`src/rtl/uart_pkg.sv`:
```
// UART receiver shared definitions: FSM state encoding, tick divisor, clog2 helper.
// Latency: n/a (types and constant functions only).
// Backpressure: n/a.
// Optional feature macro: UART_RX_PARITY_EN (adds the PARITY state to the encoding).
package uart_pkg;

   typedef enum logic [2:0] {
      ST_IDLE   = 3'd0,
      ST_START  = 3'd1,
      ST_DATA   = 3'd2,
`ifdef UART_RX_PARITY_EN
      ST_PARITY = 3'd3,
`endif
      ST_STOP   = 3'd4
   } state_t;

   // Clocks per oversampling tick, integer floor.
   function automatic int calc_div(input longint clk_hz, input longint baud, input longint os);
      return int'(clk_hz / (baud * os));
   endfunction

   // Ceiling log2; returns 0 for v <= 1.
   function automatic int clog2_f(input int v);
      int r = 0;
      int x = v - 1;
      while (x > 0) begin
         r++;
         x = x >> 1;
      end
      return r;
   endfunction

endpackage

```
`src/rtl/uart_rx_fifo.sv`:
```
// Receive FIFO: register array with wrapping pointers and a registered head word.
// Latency: a push into an empty FIFO shows on head/!empty one cycle later.
// Backpressure: push while full without a pop is dropped; pop while empty is ignored.
// Ports: clk, rst, push/push_data (write), pop (consume head), head, full, empty, count.
module uart_rx_fifo
   import uart_pkg::*;
#(
   parameter int WIDTH = 8,
   parameter int DEPTH = 4
) (
   input  logic                     clk,
   input  logic                     rst,
   input  logic                     push,
   input  logic [WIDTH-1:0]         push_data,
   input  logic                     pop,
   output logic [WIDTH-1:0]         head,
   output logic                     full,
   output logic                     empty,
   output logic [clog2_f(DEPTH):0]  count
);

   localparam int AW = clog2_f(DEPTH);
   localparam int CW = AW + 1;

   logic [WIDTH-1:0] mem [DEPTH];
   logic [AW-1:0]    wr_ptr;
   logic [AW-1:0]    rd_ptr;
   logic [AW-1:0]    rd_nxt;
   logic [CW-1:0]    count_nxt;
   logic [WIDTH-1:0] head_nxt;
   logic             do_pop;
   logic             do_push;

   assign full    = (count == CW'(DEPTH));
   assign empty   = (count == '0);
   assign do_pop  = pop && !empty;
   // A full FIFO still accepts a word when the head leaves in the same cycle.
   assign do_push = push && (!full || do_pop);

   always_comb begin
      rd_nxt    = do_pop ? rd_ptr + AW'(1) : rd_ptr;
      count_nxt = count + CW'(do_push) - CW'(do_pop);
      // The incoming word becomes the head only when it lands in the next read slot.
      if (do_push && (wr_ptr == rd_nxt))
         head_nxt = push_data;
      else
         head_nxt = mem[rd_nxt];
   end

   always_ff @(posedge clk) begin
      if (do_push)
         mem[wr_ptr] <= push_data;
   end

   always_ff @(posedge clk or posedge rst) begin
      if (rst) begin
         wr_ptr <= '0;
         rd_ptr <= '0;
         count  <= '0;
         head   <= '0;
      end else begin
         if (do_push)
            wr_ptr <= wr_ptr + AW'(1);
         rd_ptr <= rd_nxt;
         count  <= count_nxt;
         head   <= head_nxt;
      end
   end

endmodule

```
`src/rtl/uart_rx_cfg.sv`:
```
// Parametrised UART receiver: 2-flop sync, oversampled 3-sample majority, frame checks, receive FIFO.
// Latency: word pushed 1 cycle after the final stop sample point, rx_valid 1 cycle after that.
// Backpressure: rx_valid/rx_ready handshake; a good word arriving with the FIFO full and no pop is dropped (overrun).
// Ports: clk, rst (async, active-high), rx (serial in), rx_data/rx_valid/rx_ready (output stream),
//        frame_err/parity_err/overrun (1-cycle pulses), busy, fifo_count.
// Optional feature macro: UART_RX_PARITY_EN (one parity bit after the data, parity_err live).
module uart_rx_cfg
   import uart_pkg::*;
#(
   parameter int CLK_FREQ   = 50_000_000,
   parameter int BAUD_RATE  = 9600,
   parameter int OVERSAMPLE = 16,
   parameter int DATA_BITS  = 8,
   parameter int STOP_BITS  = 1,
   parameter int FIFO_DEPTH = 4,
   parameter int PARITY_ODD = 0
) (
   input  logic                          clk,
   input  logic                          rst,
   input  logic                          rx,
   output logic [DATA_BITS-1:0]          rx_data,
   output logic                          rx_valid,
   input  logic                          rx_ready,
   output logic                          frame_err,
   output logic                          parity_err,
   output logic                          overrun,
   output logic                          busy,
   output logic [clog2_f(FIFO_DEPTH):0]  fifo_count
);

   localparam int DIV = calc_div(CLK_FREQ, BAUD_RATE, OVERSAMPLE);
   localparam int DW  = clog2_f(DIV + 1);
   localparam int TW  = clog2_f(OVERSAMPLE);
   localparam int BW  = clog2_f(DATA_BITS + 1);

   localparam logic [DW-1:0] DIV_LAST  = DW'(DIV - 1);
   localparam logic [TW-1:0] T_S0      = TW'(OVERSAMPLE / 2 - 1);
   localparam logic [TW-1:0] T_S1      = TW'(OVERSAMPLE / 2);
   localparam logic [TW-1:0] T_S2      = TW'(OVERSAMPLE / 2 + 1);
   localparam logic [TW-1:0] T_LAST    = TW'(OVERSAMPLE - 1);
   localparam logic [BW-1:0] DATA_LAST = BW'(DATA_BITS);
   localparam logic [BW-1:0] STOP_LAST = BW'(STOP_BITS - 1);

   if (DIV < 1) begin : g_bad_div
      $error("uart_rx_cfg: CLK_FREQ too low for BAUD_RATE*OVERSAMPLE");
   end
   if (OVERSAMPLE < 8 || (OVERSAMPLE % 2) != 0) begin : g_bad_os
      $error("uart_rx_cfg: OVERSAMPLE must be even and >= 8");
   end
   if (DATA_BITS < 5 || DATA_BITS > 9) begin : g_bad_db
      $error("uart_rx_cfg: DATA_BITS must be 5..9");
   end
   if (STOP_BITS < 1 || STOP_BITS > 2) begin : g_bad_sb
      $error("uart_rx_cfg: STOP_BITS must be 1 or 2");
   end
   if (PARITY_ODD < 0 || PARITY_ODD > 1) begin : g_bad_par
      $error("uart_rx_cfg: PARITY_ODD must be 0 or 1");
   end

   // Synchroniser and falling-edge detect
   logic rx_meta, rx_s, rx_s_d, fall;

   always_ff @(posedge clk or posedge rst) begin
      if (rst) begin
         rx_meta <= 1'b1;
         rx_s    <= 1'b1;
         rx_s_d  <= 1'b1;
      end else begin
         rx_meta <= rx;
         rx_s    <= rx_meta;
         rx_s_d  <= rx_s;
      end
   end

   assign fall = rx_s_d & ~rx_s;

   // Receiver state
   state_t               state;
   logic [DW-1:0]        div_cnt;
   logic [TW-1:0]        tick_cnt;
   logic [BW-1:0]        bit_cnt;
   logic                 s0, s1;
   logic [DATA_BITS-1:0] shreg;
   logic                 fr_bad;
   logic                 push_vld;
   logic                 tick, samp0, samp1, samp2, bit_end, maj;
   logic                 stop_bad, word_bad;
   logic                 fifo_full, fifo_empty, pop;

   assign tick    = (div_cnt == DIV_LAST);
   assign samp0   = tick && (tick_cnt == T_S0);
   assign samp1   = tick && (tick_cnt == T_S1);
   assign samp2   = tick && (tick_cnt == T_S2);
   assign bit_end = tick && (tick_cnt == T_LAST);
   // Two stored samples plus the live third one.
   assign maj     = (s0 & s1) | (s0 & rx_s) | (s1 & rx_s);
   // Error status as it stands at the final stop sample point.
   assign stop_bad = fr_bad | ~maj;

`ifdef UART_RX_PARITY_EN
   logic par_bad;
   assign word_bad = stop_bad | par_bad;
`else
   assign word_bad   = stop_bad;
   assign parity_err = 1'b0;
`endif

   always_ff @(posedge clk or posedge rst) begin
      if (rst) begin
         state     <= ST_IDLE;
         div_cnt   <= '0;
         tick_cnt  <= '0;
         bit_cnt   <= '0;
         s0        <= 1'b1;
         s1        <= 1'b1;
         shreg     <= '0;
         fr_bad    <= 1'b0;
         push_vld  <= 1'b0;
         frame_err <= 1'b0;
         busy      <= 1'b0;
`ifdef UART_RX_PARITY_EN
         par_bad    <= 1'b0;
         parity_err <= 1'b0;
`endif
      end else begin
         push_vld  <= 1'b0;
         frame_err <= 1'b0;
`ifdef UART_RX_PARITY_EN
         parity_err <= 1'b0;
`endif
         if (state == ST_IDLE) begin
            // Divider held at zero so tick phase starts from the detected edge.
            div_cnt  <= '0;
            tick_cnt <= '0;
            bit_cnt  <= '0;
            fr_bad   <= 1'b0;
`ifdef UART_RX_PARITY_EN
            par_bad  <= 1'b0;
`endif
            if (fall) begin
               state <= ST_START;
               busy  <= 1'b1;
            end
         end else begin
            div_cnt <= tick ? '0 : div_cnt + DW'(1);
            if (tick)
               tick_cnt <= (tick_cnt == T_LAST) ? '0 : tick_cnt + TW'(1);
            if (samp0)
               s0 <= rx_s;
            if (samp1)
               s1 <= rx_s;

            case (state)
               ST_START: begin
                  if (samp2 && maj) begin
                     state <= ST_IDLE;
                     busy  <= 1'b0;
                  end else if (bit_end) begin
                     state <= ST_DATA;
                  end
               end
               ST_DATA: begin
                  if (samp2) begin
                     shreg   <= {maj, shreg[DATA_BITS-1:1]};
                     bit_cnt <= bit_cnt + BW'(1);
                  end
                  if (bit_end && bit_cnt == DATA_LAST) begin
                     bit_cnt <= '0;
`ifdef UART_RX_PARITY_EN
                     state   <= ST_PARITY;
`else
                     state   <= ST_STOP;
`endif
                  end
               end
`ifdef UART_RX_PARITY_EN
               ST_PARITY: begin
                  if (samp2)
                     par_bad <= (maj != ((^shreg) ^ PARITY_ODD[0]));
                  if (bit_end)
                     state <= ST_STOP;
               end
`endif
               ST_STOP: begin
                  if (samp2) begin
                     if (bit_cnt == STOP_LAST) begin
                        // Leave at the sample point so a back-to-back start edge is not missed.
                        state     <= ST_IDLE;
                        busy      <= 1'b0;
                        frame_err <= stop_bad;
                        push_vld  <= ~word_bad;
`ifdef UART_RX_PARITY_EN
                        parity_err <= par_bad;
`endif
                     end else begin
                        bit_cnt <= bit_cnt + BW'(1);
                        fr_bad  <= stop_bad;
                     end
                  end
               end
               default: begin
                  state <= ST_IDLE;
                  busy  <= 1'b0;
               end
            endcase
         end
      end
   end

   assign rx_valid = ~fifo_empty;
   assign pop      = rx_valid & rx_ready;

   always_ff @(posedge clk or posedge rst) begin
      if (rst)
         overrun <= 1'b0;
      else
         overrun <= push_vld && fifo_full && !pop;
   end

   uart_rx_fifo #(
      .WIDTH (DATA_BITS),
      .DEPTH (FIFO_DEPTH)
   ) u_fifo (
      .clk       (clk),
      .rst       (rst),
      .push      (push_vld),
      .push_data (shreg),
      .pop       (pop),
      .head      (rx_data),
      .full      (fifo_full),
      .empty     (fifo_empty),
      .count     (fifo_count)
   );

endmodule

```
`config.mk`:
```
export PLATFORM = ihp-sg13g2
export DESIGN_NAME = uart_rx_cfg
export DESIGN_NICKNAME = d
export VERILOG_FILES = /design/src/rtl/uart_pkg.sv /design/src/rtl/uart_rx_fifo.sv /design/src/rtl/uart_rx_cfg.sv
export SDC_FILE = /design/constraint.sdc
export NUM_CORES = 1
export LEC_CHECK = 0
export BUFFER_PORTS_ARGS = -buffer_cell sg13g2_buf_2
export CORE_MARGIN = 17
export CORE_UTILIZATION = 39
export CTS_CLUSTER_DIAMETER = 100
export DETAILED_ROUTE_END_ITERATION = 6
export SETUP_SLACK_MARGIN = 0.2
export SLEW_MARGIN = 40
export SYNTH_ARGS = -nofsm -noshare
export SYNTH_HDL_FRONTEND = slang
export SYNTH_SLANG_ARGS = --single-unit
```
`constraint.sdc`:
```
create_clock -name clk -period 1.9 [get_ports clk]
set_clock_uncertainty 0.2 [all_clocks]
set_input_delay 0.38 -clock clk [delete_from_list [all_inputs] [get_ports clk]]
set_output_delay 0.38 -clock clk [all_outputs]
set_load 0.05 [all_outputs]
```
After elaboration in Yosys (flattened, before gate mapping)
Memories as Yosys holds them, arrays and structs flattened. A register that Yosys moved wholly into a read port is not among the register bits. Index checks and enable logic that the tools add are counted.

Register bits after elaboration: 45. Memories: 1. Logic and storage cells: 127. Input port bits: 4. Memory bits (writable): 32. Output and inout port bits: 16.

Memories: u_fifo.mem (depth 4, bits a word 8, read ports 1, clocked after Yosys merged registers in 1, wr ports 1, RTL line uart_rx_fifo.sv:25) `logic [WIDTH-1:0] mem [DEPTH];`.

Bitwise logic cells: 13. Add/subtract/negate cells: 7. Muxes and demuxes: 40. Equal/unequal tests: 20. Reduce and logical (&&, ||, !) cells: 28.

Operators with widths (count): $mux 4 (8); $mux 3 (7); $mux 1 (19); $mux 9 (2); $eq 4x4->1 const B (4); $ne 3x3->1 const B (5); $logic_and 1x1->1 (10); $reduce_and 5->1 (2); $add 9x1->9 const B (1); $eq 9x9->1 const B (1); $pmux 3 s3 (1); $add 4x1->4 const B (2); $ne 4x4->1 const B (2); $pmux 4 s2 (1); $eq 3x3->1 const B (2); $logic_not 3->1 (2); $ne 2x2->1 const B (3); $reduce_and 3->1 (2); $reduce_bool 2->1 (3); $and 1x1->1 (5); $not 1->1 (5); $add 2x1->2 const B (2); $eq 4x3->1 const B (1); $logic_not 4->1 (1); other kinds (12) (17).

Longest topological paths before layout
Gate-level depths: netlist (run 1).

Word-level depth: 10. Gate-level depth with buffers: 9. Depth with buffers taken out: 6.

By module
Synthesis (run 1) repeated with hierarchy kept, for this count alone.

Cells, all modules: 424. Area, all modules: 8019.5 um^2.

Modules (own cells, without submodules): uart_rx_fifo (times used 1, cells an instance 244, seq. area each 2302.5 um^2, area each 4699.2 um^2); uart_rx_cfg (times used 1, cells an instance 180, seq. area each 1861.6 um^2, area each 3320.4 um^2).

Least setup slack after synthesis (run 1)
Ideal clock, no wire load.

Path type: reg2reg. Start: register u_fifo.count[2]. End: register u_fifo.head[4] (read register of u_fifo.mem). Arrival time: 1.407 ns. Setup slack: 0.174 ns. Library setup time: 0.119 ns. Cell stages (with the launch flop): 10. Period minus slack after synthesis: 1.726 ns. Path buffers: 3. Required time: 1.581 ns. Cell sequence: dfrbpq_1 -> buf_4 -> nor3_2 -> buf_4 -> inv_4 -> buf_1 -> a21oi_1 -> o21ai_1 -> and4_1 -> mux2_1.

Longest elaborated chain between the ends: 5. Elaborated cells between the ends (all ways): 6. Those cells by class: mux: 1; bitwise: 2; reduce/logical: 3.

Ends and longest elaborated chain: start: declaration (RTL line uart_rx_fifo.sv:19) `output logic [clog2_f(DEPTH):0] count`; start signal: assignment (RTL line uart_rx_fifo.sv:65) `count <= count_nxt;`; $logic_not 3->1 (RTL line uart_rx_fifo.sv:35) `assign empty = (count == '0);`; $not 1->1 (RTL line uart_rx_cfg.sv:210) `assign rx_valid = ~fifo_empty;`; named net rx_valid (RTL line uart_rx_cfg.sv:22) `output logic rx_valid,`; $and 1x1->1 (RTL line uart_rx_cfg.sv:211) `assign pop = rx_valid & rx_ready;`; $logic_and 1x1->1 (RTL line uart_rx_fifo.sv:36) `assign do_pop = pop && !empty;`; $mux 2 (RTL line uart_rx_fifo.sv:41) `rd_nxt = do_pop ? rd_ptr + AW'(1) : rd_ptr;`; end: declaration (RTL line uart_rx_fifo.sv:16) `output logic [WIDTH-1:0] head,`.

The timed path passes the listed nets, and every way through them passes these cells. A chain may end at the register's enable or synchronous reset.

Worst setup path in the final report (run 1)
Start: register u_fifo.count[0]. End: register u_fifo.head[4] (read register of u_fifo.mem).

Longest elaborated chain between the ends: 5. Elaborated cells between the ends (all ways): 6. Those cells by class: mux: 1; bitwise: 2; reduce/logical: 3.

Ends and longest elaborated chain (RTL line): $logic_not 3->1 (*) (uart_rx_fifo.sv:35); $not 1->1 (uart_rx_cfg.sv:210); $and 1x1->1 (uart_rx_cfg.sv:211); $logic_and 1x1->1 (*) (uart_rx_fifo.sv:36); $mux 2 (*) (uart_rx_fifo.sv:41).

Every way passes the cells marked *; elsewhere a longest branch is shown, timed or not.

==> reports/metrics.yaml, run 1 <==
status: "finished, violations left"
failed_checks: "fanout limit"
rsz0062_at_grt: "true"
synthCells: 469
slew_viol_final: 0
drv_cap: 0
timing.final.crit_share_pct: 84.17
routed_wl_um: 13960
reg2regPathDepth: 7
clock-sinks: 85
power.leakage_nw: 732.8
drt_pre_antenna_iters: 4
cts_root_buffer: "buf_8"
multiInputGateArea_um2: 3640
drtAntennaViolNets: 0
ys_top_cells_by_area: "dfrbpq_1, mux2_1, nor2_1, o21ai_1, buf_1"
power_switching_mw: 1.615
pin_count: 20
synth_common_cells: "dfrbpq_1, mux2_1, nor2_1"
critical_path_required_ps: 1870
synth-compound-area-share_pct: 9.184
die-area_um2: 32220
drtIter0Drc: 160
num_rows: 37
ctsHtreeMaxLevel: 4
die_h_um: 179.5
n_fill_cell: 1142
crit_path_end_kind: "register"
port_buffers: 18
post-route-drc-count: 0
crit_path_end: "u_fifo.head[4]"
dpl.hpwl_um: 10170
numCtsBuffers: 17
synth_ff_type: "dfrbpq_1"
yosysWarnings: 1
overflow: 0
ff_latch_area_um2: 4164
synth.avg_cell_area_um2: 17.61
vias_per_cell: 6.320
setup_viol: 0
p_seq_share_pct: 45.4
crit_path_max_fanout: 8
grt_antenna_before_repair: 0
track_usage_pct: 6.073
grt_first_pass_wirelength_um: 22360
reg2reg_to: "u_fifo.head[4]"
worstMarginPinSlew_ps: 590.0
synth-seq-cells: 85
critPathKind: "reg -> reg"
clock_latency_ps: 290
p_per_area_nw_per_um2: 654.8
path_clk_slew_ps: 30
synth.most_common_cell: "dfrbpq_1"
synth_top_area_share_pct: 50.43
swShare_pct: 25.90
seq_area_frac_synth_pct: 50.43
period_minus_slack_ps: 1599
synth_comb_area_leader: "simple AND/OR/NAND/NOR gates"
drv_fanout: 1
r2r_slack_ps: 300
area_growth_pct: 15.34
yosysUniqueCellTypes: 34
cts_buffer_depth: 2
synthMuxAreaShare_pct: 11.43
yosys.area_share.xor_xnor_pct: 2.637
maxSlewHeadroom_pct: 76.47
wire_per_inst_um: 25.07
final_nets: 552
hold_path_class: "reg -> reg"
p_clk_share_pct: 29.8
power_frac_comb_pct: 24.8
grt_pass1_vias: 3524
tns_ps: 0
timing.fmax_mhz: 625.3
power_mw: 6.236
startpoint: "u_fifo.count[0]"
core-area_um2: 20270
antenna_cells: 0
yosys.area_share.simple_pct: 20.83
grt_max_degree: 17
netlist_area_um2: 8257
r2r-start: "u_fifo.count[0]"
peakVddDrop_v: 0.007046
yosysTopAreaCell: "dfrbpq_1"
taps: 0
vias: 3520
die_w_um: 179.5
power.internal_mw: 4.620
cts_tree: "built"
cp.arrival_ps: 1570
final_layout_size_suffix_gt1_share_pct: 8.977
start_util_pct: 40.73
place_congestion: 0.4441
startpoint_type: "register"
hold_violations: 0
through the flow:
stage / hold slack, ps / instances / utilization, % / instance area [µm²] / setup WS, ps
global route: 67.58 / 557 / 46.98 / 9524 / 178.9
CTS: 55.66 / 552 / 46.71 / 9469 / 233.0
finish: 53.68 / 557 / 46.98 / 9524 / 300.9
global placement: -9.875 / 522 / 42.55 / 8627 / 223.6
floorplan: -16.42 / 500 / - / 8486 / 235.1
detailed placement: -15.78 / 522 / 42.55 / 8627 / 167.0
worst min path at each step:
stage	start	to	depth (start not counted)
3_3_place_gp	rx_meta	rx_s	0
6_report	rx_s	rx_s_d	0
5_1_grt	rx_s	rx_s_d	0
2_1_floorplan	rx_meta	rx_s	0
4_1_cts	rx_s	rx_s_d	0
3_5_place_dp	rx_meta	rx_s	0
cell usage in the layout, fill, tap and decap left out, drive strengths merged:
master,synthesis,final
a21o,14,14
a21oi,22,22
a221oi,4,4
a22oi,3,3
and2,3,3
and3,3,3
and4,11,11
buf,42,86
dfrbpq,85,85
dlygate4sd3,0,2
inv,13,24
mux2,52,52
nand2,19,19
nand2b,23,23
nand3,25,25
nand3b,7,7
nand4,4,4
nor2,45,45
nor2b,12,12
nor3,8,8
nor4,14,14
o21ai,32,32
or2,10,10
or3,1,1
tiehi,1,32
tielo,1,1
xnor2,6,6
xor2,9,9
metal layers:
layer   up-vias  wire, µm  track usage (%)  part of all wire (%)
Metal3       59      6008            9.410                    43
Metal2     1628      7693            15.50                    55
Metal1     1829         -                -                     -
Metal5        -        43                0                  0.31
Metal4        4       218          0.05610                   1.6
state kept, by name, summed over array words and instances, names as in the netlist:
| register | flops |
|---|---|
| s0 | 1 |
| push_vld | 1 |
| rx_meta | 1 |
| u_fifo.rd_ptr | 2 |
| frame_err | 1 |
| rx_s_d | 1 |
| u_fifo.mem | 32 |
| u_fifo.head | 8 |
| u_fifo.wr_ptr | 2 |
| tick_cnt | 4 |
| rx_s | 1 |
| fr_bad | 1 |
| div_cnt | 9 |
| u_fifo.count | 3 |
| overrun | 1 |
| s1 | 1 |
| state | 3 |
| busy | 1 |
| bit_cnt | 4 |
| shreg | 8 |
critical path: stages (launching register included):
cell	delay (ps)
dfrbpq_1	230
nor3_2	180
inv_4	80
a221oi_1	220
nand3b_1	130
a22oi_1	100
buf_4	160
mux2_1	170
layout make-up:
class	instances	share of cell area (%)
inverters	13	0.8192
multi-input cells	327	38.22
clock inverters	11	0.6287
repair buffers	71	6.230
clock buffers	17	7.868
tie cells	33	2.515
flip-flops and latches	85	43.72
kinds of logic (layout without fill, tap and decap cells):
kind of cell	after synthesis	after routing
flops	85	85
xor+xnor	15	15
buf+inv	55	112
simple gates	185	185
other cells	2	33
compound gates	75	75
mux	52	52
power by group through the flow:
stage          sequential [mW]  clock, mW  combinational [mW]
6_report                  2.83       1.86                1.54
5_1_grt                   2.85       1.95                1.68
4_1_cts                   2.83       1.89                1.52
3_5_place_dp              2.86          0                1.50
3_3_place_gp              2.85          0                1.46
2_1_floorplan             2.97          0                1.04
what timing repair did:
| action | CTS | global route |
|---|---|---|
| hold endpoints to repair | 2 | 0 |
| hold buffers | 2 | 0 |
| resized for setup | 0 | 4 |
| setup buffers | 0 | 5 |
| setup endpoints to repair | 0 | 19 |
(Power assumes the default switching activity.)
==> run 2: changes to the inputs <==
clock period = 1.45 ns   (was 1.9 ns; I/O delays follow)
==> reports/metrics.yaml, run 2 (synthesized netlist as in run 1, its figures left out) <==
cp.arrival_ps: 1480
crit_path_max_fanout: 8
drv_fanout: 1
place_congestion: 0.4425
area_growth_pct: 25.82
track_usage_pct: 6.700
clock-sinks: 85
r2r-start: "u_fifo.count[0]"
vias_per_cell: 6.226
wire_per_inst_um: 25.09
die_w_um: 179.5
dpl.cell_count: 556
peakVddDrop_v: 0.02132
dpl.hpwl_um: 10780
timing.fmax_mhz: 664.6
drt_pre_antenna_iters: 4
port_buffers: 18
grt_max_degree: 17
period_minus_slack_ps: 1505
final_common_cell: "dfrbpq_1"
die-area_um2: 32220
drtAntennaViolNets: 0
startpoint_type: "register"
num_rows: 37
drtIter0Drc: 280
failed_checks: "fanout limit, setup timing"
critical_path_required_ps: 1430
layout_setup_ws_ps: -54.70
core-area_um2: 20270
ctsHtreeMaxLevel: 4
cts_tree: "built"
reg2reg_to: "u_fifo.head[3]"
hold_path_class: "in -> async"
crit_chain: "nor3_2, inv_8, a221oi_1, nand3b_1, a22oi_1, buf_8, mux2_1"
routed_wl_um: 15330
cts_root_buffer: "buf_8"
antenna_cells: 0
critPathKind: "reg -> reg"
regMostFlops: "u_fifo.mem"
crit_path_top_delay_cell: "a221oi_1"
layout_common_cells: "dfrbpq_1, buf_1, mux2_1, buf_2, nor2_1"
clock_latency_ps: 300
worstMarginPinSlew_ps: 269.4
stdcell_area_um2: 10390
p_per_area_nw_per_um2: 830.9
cts_buffer_depth: 2
timing.final.crit_share_pct: 103.8
ff_latch_area_um2: 4175
overflow: 0
final_layout_size_suffix_gt1_share_pct: 18.33
numCtsBuffers: 17
drv_cap: 0
path_clk_slew_ps: 30
maxSlewHeadroom_pct: 89.25
post-route-drc-count: 0
hold_violations: 0
taps: 0
slowest_delay_ps: 210
biggestRegsByFlops: "u_fifo.mem: 32 flops, div_cnt: 9 flops"
die_h_um: 179.5
n_fill_cell: 1096
place_area_um2: 9074
power.leakage_nw: 696.3
largest_reg_flops: 32
final_nets: 602
start_util_pct: 40.73
grt_pass1_vias: 3817
startpoint: "u_fifo.count[0]"
multiInputGateArea_um2: 3747
slew_viol_final: 0
setup_viol: 20
pin_count: 20
vias: 3804
r2r_slack_ps: -50
crit_path_end_kind: "register"
instances_no_fill: 611
status: "finished, violations left"
grt_antenna_before_repair: 0
crit_path_end: "u_fifo.head[3]"
rsz0062_at_grt: "true"
grt_first_pass_wirelength_um: 24460
reg2regPathDepth: 7
[run 2: cell types whose count changed in the layout (fill, tap and decap cells not counted), sizes merged]
cell	delta
buf	+54
[run 2: cell type report]
type | instances | area share [%]
Tie cell | 33 | 2.305
Timing Repair Buffer | 121 | 12.56
Multi-Input combinational cell | 327 | 36.06
Clock buffer | 21 | 7.492
Sequential cell | 85 | 40.18
Clock inverter | 11 | 0.5763
Inverter | 13 | 0.8208
[run 2: report_power, final]
| part | switching, mW | total, mW | internal [mW] |
|---|---|---|---|
| sequential | 0.147 | 3.73 | 3.58 |
| clock | 0.799 | 2.50 | 1.70 |
| combinational | 1.32 | 2.40 | 1.09 |
| total | 2.26 | 8.63 | 6.37 |
[run 2: worst max-delay path: cells and delay by family, from the launching register on]
kind	cells	cell delay (ps)
AOI/OAI and AO/OA	2	340
and+or+nand+nor	2	320
buffers and inverters	2	180
muxes	1	160
DFF	1	190
[run 2: through the flow]
stage	hold slack [ps]	TNS (ps)	total power [mW]	util, %	worst slack, ps
detailed placement	-11.89	-530.6	5.910	44.76	-70.03
finish	44.04	-520.5	8.633	51.24	-54.70
global placement	-12.98	-241.7	5.837	44.76	-29.59
floorplan	-16.42	-888.3	5.315	-	-111.1
global route	22.38	-3186	9.021	51.24	-141.7
CTS	35.56	-165.3	8.576	50.48	-25.54
[run 2: what timing repair did]
action,in CTS,in global routing
hold buffers,2,0
setup buffers,14,7
resized for setup,37,22
gates cloned,0,0
pin swaps,20,14
setup endpoints to repair,69,79
hold endpoints to repair,2,0
[run 2: worst min-delay path by stage]
stage / slack, ps / cells past startpoint / endpoint
4_1_cts: 40 / 2 / push_vld
6_report: 40 / 2 / push_vld
3_5_place_dp: -10 / 0 / rx_s
2_1_floorplan: -20 / 0 / rx_s
5_1_grt: 20 / 2 / push_vld
3_3_place_gp: -10 / 0 / rx_s
[run 2: per-layer routing]
metal	part of all wire, %	vias up	wire length (µm)	global-route usage [%]
Metal1	-	1931	-	-
Metal2	55	1733	8398	17.80
Metal3	40	136	6171	9.738
Metal4	4.7	4	726	0.1823
Metal5	0.20	-	31	0
==> run 3: changes to the inputs <==
CORE_UTILIZATION = 53   (was 39)
PLACE_DENSITY = 0.72   (was not set)
TNS_END_PERCENT = 100   (was not set)
clock period = 1.4 ns   (was 1.45 ns; I/O delays follow)
==> reports/metrics.yaml, run 3 (synthesized netlist as in run 1, its figures left out) <==
final_nets: 612
cp.arrival_ps: 1520
maxSlewHeadroom_pct: 89.21
fin_util_pct: 68.21
rsz0062_at_grt: "true"
crit_path_max_fanout: 8
stdcell_area_um2: 10260
path_clk_slew_ps: 40
instances_no_fill: 621
r2r-start: "u_fifo.count[2]"
numCtsBuffers: 17
swShare_pct: 27.48
track_usage_pct: 8.349
regMostFlops: "u_fifo.mem"
drv_cap: 0
vias_per_cell: 6.132
dpl.hpwl_um: 10680
cts_tree: "built"
dr_wl_metal4_um: 1018
status: "finished, violations left"
failed_checks: "fanout limit, setup timing"
place_area_um2: 9123
whs_ps: 29.64
reg2reg_to: "u_fifo.head[4]"
peakVddDrop_v: 0.01395
vias: 3808
place_congestion: 0.4591
p_clk_share_pct: 19.3
hold_path_class: "in -> async"
worstMarginPinSlew_ps: 270.6
setup_viol: 25
crit_path_end: "u_fifo.head[4]"
grt_pass1_vias: 3784
routed_wl_um: 15380
timing.fmax_mhz: 664.4
power_switching_mw: 2.253
period_minus_slack_ps: 1505
p_seq_share_pct: 47.1
antenna_cells: 0
num_rows: 32
largest_reg_flops: 32
final_common_cell: "dfrbpq_1"
ctsHtreeMaxLevel: 4
critPathKind: "reg -> reg"
drt-metal2-wl_um: 8581
drtAntennaViolNets: 0
taps: 0
dpl.cell_count: 560
overflow: 0
clock-sinks: 85
grt_antenna_before_repair: 0
power_frac_comb_pct: 33.7
post-route-drc-count: 0
cts_root_buffer: "buf_4"
wire_per_inst_um: 24.77
clock_latency_ps: 330
biggestRegsByFlops: "u_fifo.mem: 32 flops, div_cnt: 9 flops"
grt_first_pass_wirelength_um: 24690
route.metal3.wl_um: 5782
drv_fanout: 1
startpoint: "u_fifo.count[2]"
hold_violations: 0
p_per_area_nw_per_um2: 799.3
r2r_slack_ps: -110
start_util_pct: 54.91
die-area_um2: 25220
power.internal_mw: 5.945
port_buffers: 18
pin_count: 20
startpoint_type: "register"
layout_common_cells: "dfrbpq_1, buf_1, mux2_1, buf_2, nor2_1"
die_h_um: 158.8
drt_pre_antenna_iters: 4
critical_path_required_ps: 1420
reg2regPathDepth: 9
slew_viol_final: 0
drtIter0Drc: 329
power_mw: 8.199
die_w_um: 158.8
timing.final.crit_share_pct: 107.5
layout_setup_ws_ps: -105.1
cts_buffer_depth: 2
crit_path_end_kind: "register"
area_growth_pct: 24.21
final_layout_size_suffix_gt1_share_pct: 19.81
core-area_um2: 15040
grt_max_degree: 17
power.leakage_nw: 376.4
==> run 3: worst min path at each step <==
stage          startpoint  slack (ps)               end
5_1_grt               rst          10         frame_err
3_5_place_dp      rx_meta         -10              rx_s
4_1_cts               rst          20         frame_err
6_report              rst          30  u_fifo.wr_ptr[1]
3_3_place_gp      rx_meta         -10              rx_s
2_1_floorplan     rx_meta         -20              rx_s
==> run 3: layout make-up <==
cell class	instances	area [µm²]
clock buffers	21	420.9
multi-input cells	327	3759
flip-flops and latches	85	4179
tie cells	33	239.5
inverters	13	85.28
clock inverters	11	59.88
fillers	663	4781
repair buffers	131	1513
==> run 3: what timing repair did <==
action                                 CTS  global route
pin swaps                               15            23
setup buffers                           18             9
hold buffers                             2             0
resized for setup                       48            29
setup endpoints to repair               76            83
endpoints found under the hold margin    2             0
==> run 3: power groups by stage <==
stage	combinational, mW	clock (mW)	sequential, mW
after floorplan	1.47	0	4.05
after global placement	2.15	0	3.88
after detailed placement	2.24	0	3.88
after CTS	2.61	1.61	3.85
after global routing	3.00	1.72	3.88
final	2.76	1.58	3.86
==> run 3: per-layer routing <==
layer,GRT usage [%],vias up,share of wire (%)
Metal1,-,1952,-
Metal2,23.84,1706,56
Metal3,11.08,150,38
Metal4,0.07133,0,6.6
Metal5,0,-,0
==> run 3: stage by stage <==
step,setup slack (ps),TNS [ps]
4_1_cts,-95.27,-1165
5_1_grt,-164.1,-5044
6_report,-105.1,-1402
2_1_floorplan,-161.1,-1288
3_3_place_gp,-57.52,-818.8
3_5_place_dp,-108.9,-1543
==> run 3: critical path, stage by stage, from the launching register on <==
cell and delay (ps):
dfrbpq_2 190, nor3_2 200, inv_8 60, buf_2 80, nand4_1 70, buf_1 90
nand3_1 80, a22oi_1 140, buf_8 130, mux2_1 160
